**src/rtl/mod_dp.sv**
```systemverilog
// rtl/mod_dp.sv - restoring-style repeated-subtraction divider datapath
module mod_dp #(
  parameter int WIDTH = 8
) (
  input  logic             CLK,
  input  logic             reset,
  input  logic             loadA,
  input  logic             doSub,
  input  logic [WIDTH-1:0] A_in,
  input  logic [WIDTH-1:0] B_in,
  output logic             x,
  output logic [WIDTH-1:0] R,
  output logic [WIDTH-1:0] Q,
  output logic             divZero,
  output logic             done
);

  localparam logic [WIDTH-1:0] ONE = {{(WIDTH-1){1'b0}}, 1'b1};

  logic [WIDTH-1:0] A_reg;
  logic [WIDTH-1:0] B_reg;
  logic [WIDTH-1:0] Q_reg;
  logic             done_reg;

  // A zero divisor counts as complete so the control unit always terminates.
  assign divZero = (B_reg == '0);
  assign x       = (A_reg < B_reg) | divZero;

  assign R    = A_reg;
  assign Q    = Q_reg;
  assign done = done_reg;

  always_ff @(posedge CLK) begin
    if (reset) begin
      A_reg    <= '0;
      B_reg    <= '0;
      Q_reg    <= '0;
      done_reg <= 1'b0;
    end else if (loadA) begin
      A_reg    <= A_in;
      B_reg    <= B_in;
      Q_reg    <= '0;
      done_reg <= 1'b0;
    end else if (doSub) begin
      // Subtraction is gated by x, so A_reg can never wrap below zero.
      if (!x) begin
        A_reg <= A_reg - B_reg;
        Q_reg <= Q_reg + ONE;
      end else begin
        done_reg <= 1'b1;
      end
    end
  end

endmodule

```
**config.mk**
```make
export PLATFORM = ihp-sg13g2
export DESIGN_NAME = mod_dp
export DESIGN_NICKNAME = d
export VERILOG_FILES = /design/src/rtl/mod_dp.sv
export SDC_FILE = /design/constraint.sdc
export NUM_CORES = 1
export LEC_CHECK = 0
export ABC_AREA = 1
export ABC_CLOCK_PERIOD_IN_PS = 2000
export BUFFER_PORTS_ARGS = -buffer_cell sg13g2_buf_2
export CORE_UTILIZATION = 45
export CTS_BUF_LIST = sg13g2_buf_8
export CTS_CLUSTER_SIZE = 7
export DETAILED_ROUTE_END_ITERATION = 7
export GPL_ROUTABILITY_DRIVEN = 0
export PLACE_DENSITY = 0.75
export SLEW_MARGIN = 20
export SYNTH_ARGS = -nofsm -noshare
export SYNTH_HDL_FRONTEND = slang
export SYNTH_SLANG_ARGS = --single-unit
```
**constraint.sdc**
```tcl
create_clock -name CLK -period 2 [get_ports CLK]
set_input_delay 0.3 -clock CLK [delete_from_list [all_inputs] [get_ports CLK]]
set_output_delay 0.3 -clock CLK [all_outputs]
set_load 0.01 [all_outputs]
```
==> key figures, run 1 <==
Die
  • Num tapcells: 0
  • Die area: 12600 um2
  • I/O Pins: 39
  • Site Rows: 20
  • Die Y: 112 um
  • CORE AREA: 5810 um2
  • Initial core utilization: 46.3%
  • Die width: 112 um

Clock tree
  • Number of H-tree levels: 2
  • CTS tree: built
  • Postcts setup bufs: 0
  • Sink Count: 25
  • Total CTS buffers: 5
  • Post-CTS resize count: 0
  • Hold-fix buffers at CTS: 0
  • Clock Tree Root: buf_8
  • Worst-Skew Late Latency: 140 ps
  • Reg clk slew, reported paths: 30 ps
  • Clock Path Buffers: 2

Synth
  • Mean Syn Cell Area: 14.1 um2
  • Area contributors post-synth: dfrbpq_1, nand2_1, a21oi_1
  • Yosys warns: 1
  • Mapped cell area: 2690 um2
  • Sequential share of the synthesized area: 45.6%
  • Synth top area share: 45.6%
  • Post-synth cell types: 25
  • Area leader, netlist: dfrbpq_1
  • Synthesized instance count: 191
  • Top FF cell, synth: dfrbpq_1
  • Yosys reg bits: 25

Critical path
  • Worst EP arrival: 1390 ps
  • Crit start category: flip-flop
  • Critical path class: reg -> out
  • Crit-path max FO: 4
  • CP max stage delay: 210 ps
  • Worst path cell trace: inv_4 > nor2_2 > o21ai_1 > nand2_1 > nand2_2 > nand2_2 > nand2_2 > nand2_2 > nand2_2 > nand2_2 > nand2_2 > nand2_2 > nand2_2 > nand2_2 > nand2_2 > nand2_2 > buf_2
  • Slowest-stage cell, CP: dfrbpq_1
  • Worst EP required: 1700 ps
  • Critical path's most frequent cell: nand2_2
  • CP Capture Type: output port

Route
  • Drt pass-1 iters: 4
  • DR vias: 1340
  • Metal4 wire len: 49 um
  • Max Used Layer: Metal4
  • Routed Metal2 length: 2860 um
  • Post-DR wirelength/cell: 18.6 um
  • Post-Route WL: 4890 um
  • Vias per inst: 5.10
  • DRT iter0 DRCs: 61
  • Metal3 WL: 1980 um
  • Post-DRT Antenna Nets: 0
  • Residual DRC: 0

Global routing
  • Total grt overflow: 0
  • Initial antenna violation count: 0
  • Largest net degree at the start of global routing: 9
  • First-pass GRT wire length: 7530 um
  • Global Route Usage Sum: 5.47%
  • Vias in the first global route: 1303

Place
  • IO Port Bufs: 38
  • DP HPWL: 4070 um

Outcome
  • Outcome: complete, no violations

Power
  • Clock share of power: 24.5%
  • Seq pwr share: 58.1%
  • VDD IR max: 2900 uV
  • Combinational share of power: 17.4%
  • Leakage power: 166 nW
  • Switching power of the nets: 0.000274 W
  • Power Dens Cells: 381 nW/um2
  • Sw Ratio: 21.6%
  • Internal power: 0.000995 W

Final layout
  • Most common cell after layout, fill and taps aside: buf_2
  • Share of cells above drive strength 1: 24.7%
  • N_diodes: 0
  • Nets: 282
  • Area Growth Syn to Fin: 24.1%
  • Most frequent cells in the layout: buf_2, nand2_1, dfrbpq_1, tiehi, a21oi_1

Flow run
  • Max-cap violations: 0

STA
  • Measured slew at the worst slew-check pin: 270 ps
  • Pins over their fanout limit: 0
  • Worst rel slew slack: 89.2%
  • Max-slew violations: 0
  • Worst Clk Skew: 2.80 ps
  • F_max: 590 MHz
  • Hold Fails Final Rpt: 0
  • Period utilization: 84.7%
  • Finish-stage setup viols: 0
  • Final Hold Slack: 280 ps
  • Min cycle time layout: 1690 ps
  • Setup TNS: 0 ps
  • RSZ-0062 raised after global routing: no

Hold path
  • HP Class: reg -> reg
## power by group through the flow
stage               registers, W  clock network (W)  logic [W]
detailed placement      0.000743                  0   0.000219
global placement        0.000743                  0   0.000216
finish                  0.000737           0.000311   0.000221
floorplan               0.000743                  0   0.000158
global route            0.000741           0.000339   0.000247
CTS                     0.000737           0.000318   0.000220
## stage by stage
| stage | instance area [um2] | total power (W) | instances | setup slack, ps | utilization, % |
|---|---|---|---|---|---|
| after floorplan | 2860 | 0.000901 | 215 | 550 | - |
| after global placement | 3200 | 0.000959 | 255 | 413 | 55.1 |
| after detailed placement | 3200 | 0.000963 | 255 | 363 | 55.1 |
| after CTS | 3330 | 0.00127 | 263 | 309 | 57.4 |
| after global routing | 3330 | 0.00133 | 263 | 187 | 57.4 |
| final | 3330 | 0.00127 | 263 | 306 | 57.4 |
## final timing paths
| check | start | endpoint | slack (ps) | cells past startpoint |
|---|---|---|---|---|
| max | B_reg[0] | x | 310 | 17 |
| max reg2reg | B_reg[0] | R[6] | 360 | 20 |
| min reg2reg | done | done | 280 | 2 |
| min | done | done | 280 | 2 |
## cells by family after synthesis
group	Yosys count	share of synthesized area, %
flops	25	45.6
other cells	1	0.270
buf+inv	26	7.03
simple gates	85	27.1
xor+xnor	8	4.32
compound gates	46	15.7
## cells in the mapped netlist, types with 2 or more instances
library cell,instances
a21oi_1,24
nor2_2,2
nand3_1,9
xnor2_1,7
nand2_2,14
o21ai_1,21
inv_1,17
nor4_1,2
buf_2,2
nand2_1,36
nand2b_2,2
buf_1,3
dfrbpq_1,25
nor2b_1,3
nor2_1,14
## layer usage
metal	track usage, %	vias up
Metal5	0	-
Metal4	0	0
Metal3	8.18	18
Metal2	14.5	567
Metal1	-	755
## final cells by class
| cell class | instances | area, um2 |
|---|---|---|
| multi-input cells | 139 | 1260 |
| clock inverters | 3 | 16.3 |
| repair buffers | 47 | 417 |
| flip-flops and latches | 25 | 1220 |
| clock buffers | 5 | 118 |
| fillers | 356 | 2470 |
| tie cells | 25 | 181 |
| inverters | 19 | 111 |
## critical path, delay by kind of cell (launching register included)
kind	cells	cell delay (ps)
buffers and inverters	2	140
AOI/OAI and AO/OA	1	140
and+or+nand+nor	14	760
DFF	1	210
Note: power is estimated with default switching activity, not from simulation.
==> run 2, diff against run 1 <==
--- a/config.mk
+++ b/config.mk
@@ -6,7 +6,7 @@
 export NUM_CORES = 1
 export LEC_CHECK = 0
 export ABC_AREA = 1
-export ABC_CLOCK_PERIOD_IN_PS = 2000
+export ABC_CLOCK_PERIOD_IN_PS = 1600
 export BUFFER_PORTS_ARGS = -buffer_cell sg13g2_buf_2
 export CORE_UTILIZATION = 45
 export CTS_BUF_LIST = sg13g2_buf_8
==> constraint.sdc (replaced) <==
create_clock -name CLK -period 1.6 [get_ports CLK]
set_input_delay 0.24 -clock CLK [delete_from_list [all_inputs] [get_ports CLK]]
set_output_delay 0.24 -clock CLK [all_outputs]
set_load 0.01 [all_outputs]
==> key figures, run 2 (same netlist as run 1, synthesis figures left out) <==
Outcome
  • Outcome: complete, no violations

Place
  • DP HPWL: 4210 um (+3.5%)
  • DP Area: 3260 um2 (+1.9%)
  • IO Port Bufs: 38 (unchanged)

Die
  • CORE AREA: 5810 um2 (unchanged)
  • Die width: 112 um (unchanged)
  • I/O Pins: 39 (unchanged)
  • Die Y: 112 um (unchanged)
  • Site Rows: 20 (unchanged)
  • Die area: 12600 um2 (unchanged)
  • Initial core utilization: 46.3% (unchanged)
  • Num tapcells: 0 (unchanged)

Clock tree
  • CTS tree: built
  • Sink Count: 25 (unchanged)
  • Worst-Skew Late Latency: 140 ps (about the same)
  • Clock Tree Root: buf_8
  • Total CTS buffers: 5 (unchanged)
  • Clock Path Buffers: 2 (unchanged)
  • Number of H-tree levels: 2 (unchanged)
  • Reg clk slew, reported paths: 30 ps (about the same)

Critical path
  • Critical path's most frequent cell: nand2_2
  • Crit-path max FO: 8 (+4)
  • Crit start category: flip-flop
  • Worst path cell trace: inv_4 > nor2_2 > o21ai_1 > nand2_1 > nand2_2 > nand2_2 > nand2_2 > nand2_2 > nand2_2 > nand2_2 > nand2_2 > nand2_2 > nand2_2 > nand2_2 > nand2_2 > nand3_1 > buf_8 > nand2_2 > nand2_1 > a21oi_2
  • Delay-heaviest family, CP: simple AND/OR/NAND/NOR gates
  • CP max stage delay: 190 ps (-20 ps)
  • Critical path class: reg -> reg
  • Worst EP arrival: 1610 ps (+220 ps)
  • Reg2Reg Setup Slack: 7 ps (-350 ps)
  • Worst EP required: 1610 ps (-90 ps)
  • Slowest-stage cell, CP: dfrbpq_2
  • CP Capture Type: flip-flop
  • Critical path buffers and inverters: 2 (unchanged)

STA
  • Worst Clk Skew: 2.28 ps (-0.518 ps)
  • Max-slew violations: 0 (unchanged)
  • Pins over their fanout limit: 0 (unchanged)
  • RSZ-0062 raised after global routing: yes
  • Period utilization: 99.6%
  • Min cycle time layout: 1590 ps
  • F_max: 628 MHz
  • Hold Fails Final Rpt: 0 (unchanged)
  • Setup TNS: 0 ps (unchanged)
  • Measured slew at the worst slew-check pin: 287 ps (+16.3 ps)
  • Finish-stage setup viols: 0 (unchanged)
  • Worst rel slew slack: 88.6% (-0.65 points)

Global routing
  • Global Route Usage Sum: 5.81% (+0.34 points)
  • Total grt overflow: 0 (unchanged)
  • Largest net degree at the start of global routing: 9 (unchanged)
  • Vias in the first global route: 1366 (+4.8%)
  • Initial antenna violation count: 0 (unchanged)
  • First-pass GRT wire length: 8040 um (+6.8%)

Route
  • Residual DRC: 0 (unchanged)
  • Post-DRT Antenna Nets: 0 (unchanged)
  • Vias per inst: 4.99 (-2.0%)
  • DRT iter0 DRCs: 79 (+30%)
  • Drt pass-1 iters: 4 (unchanged)
  • Post-Route WL: 5270 um (+7.8%)
  • DR vias: 1388 (+3.6%)
  • Post-DR wirelength/cell: 19.0 um (+2.0%)

Final layout
  • Cell area after layout: 3510 um2 (+5.3%)
  • Most common cell after layout, fill and taps aside: buf_2
  • N_diodes: 0 (unchanged)
  • Share of cells above drive strength 1: 27.7% (+3.0 points)
  • Most frequent cells in the layout: buf_2, nand2_1, tiehi, dfrbpq_1, buf_1
  • Area Growth Syn to Fin: 30.7%
  • Nets: 297 (+5.3%)

Power
  • Leakage power: 157 nW (-5.4%)
  • VDD IR max: 6860 uV (+140%)
  • Power Dens Cells: 468 nW/um2 (+23%)

Hold path
  • HP Class: reg -> reg

Flow run
  • Max-cap violations: 0 (unchanged)
run 2: layout make-up:
cell class	instances	area (um2)
fill	339	2300
multi-input combinational	139	1300
sequential	25	1230
timing repair buffer	62	552
tie	25	181
clock buffer	5	118
inverter	19	114
clock inverter	3	16.3
run 2: per-layer routing:
| metal | global-route usage (%) | vias up | wire length, um |
|---|---|---|---|
| Metal1 | - | 782 | - |
| Metal2 | 15.7 | 594 | 3080 |
| Metal3 | 8.47 | 12 | 2120 |
| Metal4 | 0 | 0 | 69 |
| Metal5 | 0 | - | 0 |
run 2: tightest hold or removal path: stages, from the launching register on:
cell      delay (ps)
dfrbpq_1         170
a21oi_1           40
nor2_1            30
run 2: through the flow:
stage	utilization, %	setup WS [ps]	instances	hold slack [ps]	power [W]
global route	60.5	-121	278	306	0.00172
finish	60.5	6.92	278	281	0.00164
global placement	56.1	75.1	262	272	0.00121
CTS	58.4	23.5	270	286	0.00161
detailed placement	56.1	38.6	262	278	0.00122
floorplan	-	150	215	287	0.00113
run 2: repair_timing:
item / in CTS / in global routing
hold buffers: 0 / 0
setup endpoints to repair: 0 / 17
setup buffers: 0 / 8
resized for setup: 0 / 12
run 2: where the power goes:
| group | internal, W | total, W | switching [W] |
|---|---|---|---|
| Combinational | 0.000144 | 0.000331 | 0.000187 |
| Sequential | 0.000898 | 0.000923 | 0.0000253 |
| Clock | 0.000236 | 0.000389 | 0.000153 |
| Total | 0.00128 | 0.00164 | 0.000365 |
run 2: final timing paths:
check,startpoint,to,cells past startpoint
max reg2reg,B_reg[1],R[4],20
min reg2reg,done,done,2
min,done,done,2
max,B_reg[1],R[4],20
==> run 3, diff against run 2 <==
--- a/config.mk
+++ b/config.mk
@@ -6,7 +6,7 @@
 export NUM_CORES = 1
 export LEC_CHECK = 0
 export ABC_AREA = 1
-export ABC_CLOCK_PERIOD_IN_PS = 1600
+export ABC_CLOCK_PERIOD_IN_PS = 1870
 export BUFFER_PORTS_ARGS = -buffer_cell sg13g2_buf_2
 export CORE_UTILIZATION = 45
 export CTS_BUF_LIST = sg13g2_buf_8
@@ -14,6 +14,7 @@
 export DETAILED_ROUTE_END_ITERATION = 7
 export GPL_ROUTABILITY_DRIVEN = 0
 export PLACE_DENSITY = 0.75
+export SKIP_LAST_GASP = 1
 export SLEW_MARGIN = 20
 export SYNTH_ARGS = -nofsm -noshare
 export SYNTH_HDL_FRONTEND = slang
==> constraint.sdc (replaced) <==
create_clock -name CLK -period 1.87 [get_ports CLK]
set_input_delay 0.2805 -clock CLK [delete_from_list [all_inputs] [get_ports CLK]]
set_output_delay 0.2805 -clock CLK [all_outputs]
set_load 0.01 [all_outputs]
==> key figures, run 3 (same netlist as run 1, synthesis figures left out) <==
Critical path
  • Worst EP arrival: 1710 ps (+100 ps)
  • Worst EP required: 1900 ps (+290 ps)
  • Crit-path max FO: 4 (-4)
  • Critical path class: reg -> reg
  • CP Capture Type: flip-flop
  • Crit start category: flip-flop

STA
  • Pins over their fanout limit: 0 (unchanged)
  • Worst Clk Skew: 2.69 ps (+0.411 ps)
  • Measured slew at the worst slew-check pin: 340 ps (+53.1 ps)
  • Hold Fails Final Rpt: 0 (unchanged)
  • F_max: 596 MHz (-5.0%)
  • RSZ-0062 raised after global routing: no
  • PnR worst setup slack: 193 ps (+186 ps)
  • Finish-stage setup viols: 0 (unchanged)
  • Setup TNS: 0 ps (unchanged)
  • Max-slew violations: 0 (unchanged)
  • Min cycle time layout: 1680 ps (+84.3 ps)
  • Period utilization: 89.7% (-9.9 points)
  • Worst rel slew slack: 86.5% (-2.1 points)

Die
  • Initial core utilization: 46.3% (unchanged)
  • Die area: 12600 um2 (unchanged)
  • CORE AREA: 5810 um2 (unchanged)
  • Die width: 112 um (unchanged)
  • Site Rows: 20 (unchanged)
  • I/O Pins: 39 (unchanged)
  • Die Y: 112 um (unchanged)
  • Num tapcells: 0 (unchanged)

Global routing
  • Total grt overflow: 0 (unchanged)
  • Vias in the first global route: 1328 (-2.8%)
  • Initial antenna violation count: 0 (unchanged)
  • Largest net degree at the start of global routing: 9 (unchanged)
  • First-pass GRT wire length: 7820 um (-2.8%)
  • Global Route Usage Sum: 5.72% (-0.091 points)

Clock tree
  • Reg clk slew, reported paths: 30 ps (about the same)
  • Hold-fix buffers at CTS: 0 (unchanged)
  • Total CTS buffers: 5 (unchanged)
  • CTS tree: built
  • Worst-Skew Late Latency: 140 ps (about the same)
  • Clock Tree Root: buf_8
  • Number of H-tree levels: 2 (unchanged)
  • Clock Path Buffers: 2 (unchanged)
  • Sink Count: 25 (unchanged)

Final layout
  • Most common cell after layout, fill and taps aside: buf_2
  • N_diodes: 0 (unchanged)
  • Share of cells above drive strength 1: 25.3% (-2.4 points)
  • Area Growth Syn to Fin: 24.8%
  • Most frequent cells in the layout: buf_2, nand2_1, tiehi, dfrbpq_1, a21oi_1
  • Nets: 284 (-4.4%)

Route
  • Residual DRC: 0 (unchanged)
  • DR vias: 1365 (-1.7%)
  • Metal4 wire len: 61 um (-12%)
  • Drt pass-1 iters: 4 (unchanged)
  • Post-DRT Antenna Nets: 0 (unchanged)
  • DRT iter0 DRCs: 70 (-11%)
  • Routed Metal2 length: 2850 um (-7.4%)
  • Vias per inst: 5.15 (+3.2%)
  • Post-Route WL: 4990 um (-5.4%)
  • Post-DR wirelength/cell: 18.8 um (-0.77%)
  • Metal3 WL: 2040 um (-4.1%)

Power
  • Power Dens Cells: 407 nW/um2 (-13%)
  • Leakage power: 169 nW (+7.7%)
  • VDD IR max: 9900 uV (+44%)

Hold path
  • HP Class: reg -> reg

Place
  • DP HPWL: 3990 um (-5.3%)
  • Setup Slack @ Placement: 147 ps (+108 ps)
  • IO Port Bufs: 38 (unchanged)

Outcome
  • Outcome: complete, no violations

Flow run
  • Max-cap violations: 0 (unchanged)
==> run 3: cell count changes in the layout (fill, tap and decap cells not counted) <==
cell / before / now
a21oi_1: 21 / 24
a21oi_2: 3 / 0
buf_1: 22 / 9
buf_2: 38 / 39
buf_4: 0 / 1
buf_8: 7 / 5
dfrbpq_1: 22 / 24
dfrbpq_2: 3 / 1
inv_2: 0 / 1
inv_4: 2 / 1
nand2_1: 31 / 36
nand2_2: 19 / 14
==> run 3: layer usage <==
metal | share of wire, % | track usage [%] | up-vias
Metal2 | 57 | 15.3 | 592
Metal4 | 1.2 | 0 | 2
Metal5 | 0.74 | 0 | -
Metal3 | 41 | 8.47 | 14
Metal1 | - | - | 757
==> run 3: report_power, final <==
group / switching, W / internal, W
Clock: 0.000134 / 0.000202
Combinational: 0.000141 / 0.0000981
Sequential: 0.0000220 / 0.000767
==> run 3: repair_timing <==
item / CTS / global route
setup buffers: 0 / 1
endpoints found under the setup margin: 0 / 11
gates resized for setup: 0 / 2
==> run 3: worst paths after layout <==
check,to,from,cells past startpoint,slack [ps]
min,done,done,2,280
max reg2reg,Q[2],B_reg[0],20,190
min reg2reg,done,done,2,280
max,Q[2],B_reg[0],20,190
==> run 3: per-stage QoR <==
step | hold WS [ps] | util, % | power [W] | instance area, um2 | cells
floorplan | 287 | - | 0.000963 | 2860 | 215
global placement | 272 | 55.1 | 0.00102 | 3200 | 256
detailed placement | 276 | 55.1 | 0.00103 | 3200 | 256
CTS | 284 | 57.4 | 0.00137 | 3330 | 264
global route | 307 | 57.7 | 0.00143 | 3350 | 265
finish | 279 | 57.7 | 0.00137 | 3350 | 265
==> run 3: worst max-delay path: stages (launching register included) <==
cell      delay, ps
dfrbpq_1        200
inv_4            40
nor2_2           40
o21ai_1         130
nand2_1          90
nand2_2          50
nand2_2          50
nand2_2          40
nand2_2          60
nand2_2          50
nand2_2          50
nand2_2          40
nand2_2          50
nand2_2          40
nand2_2          60
nand2_2          50
nand3_1         150
buf_4           130
buf_1            90
o21ai_1          90
nor2_1           50
==> run 3: area by class of cell <==
class / instances / area (um2)
inverters: 19 / 111
flip-flops and latches: 25 / 1230
multi-input cells: 139 / 1260
clock inverters: 3 / 16.3
repair buffers: 49 / 434
clock buffers: 5 / 118
tie cells: 25 / 181
fillers: 330 / 2450
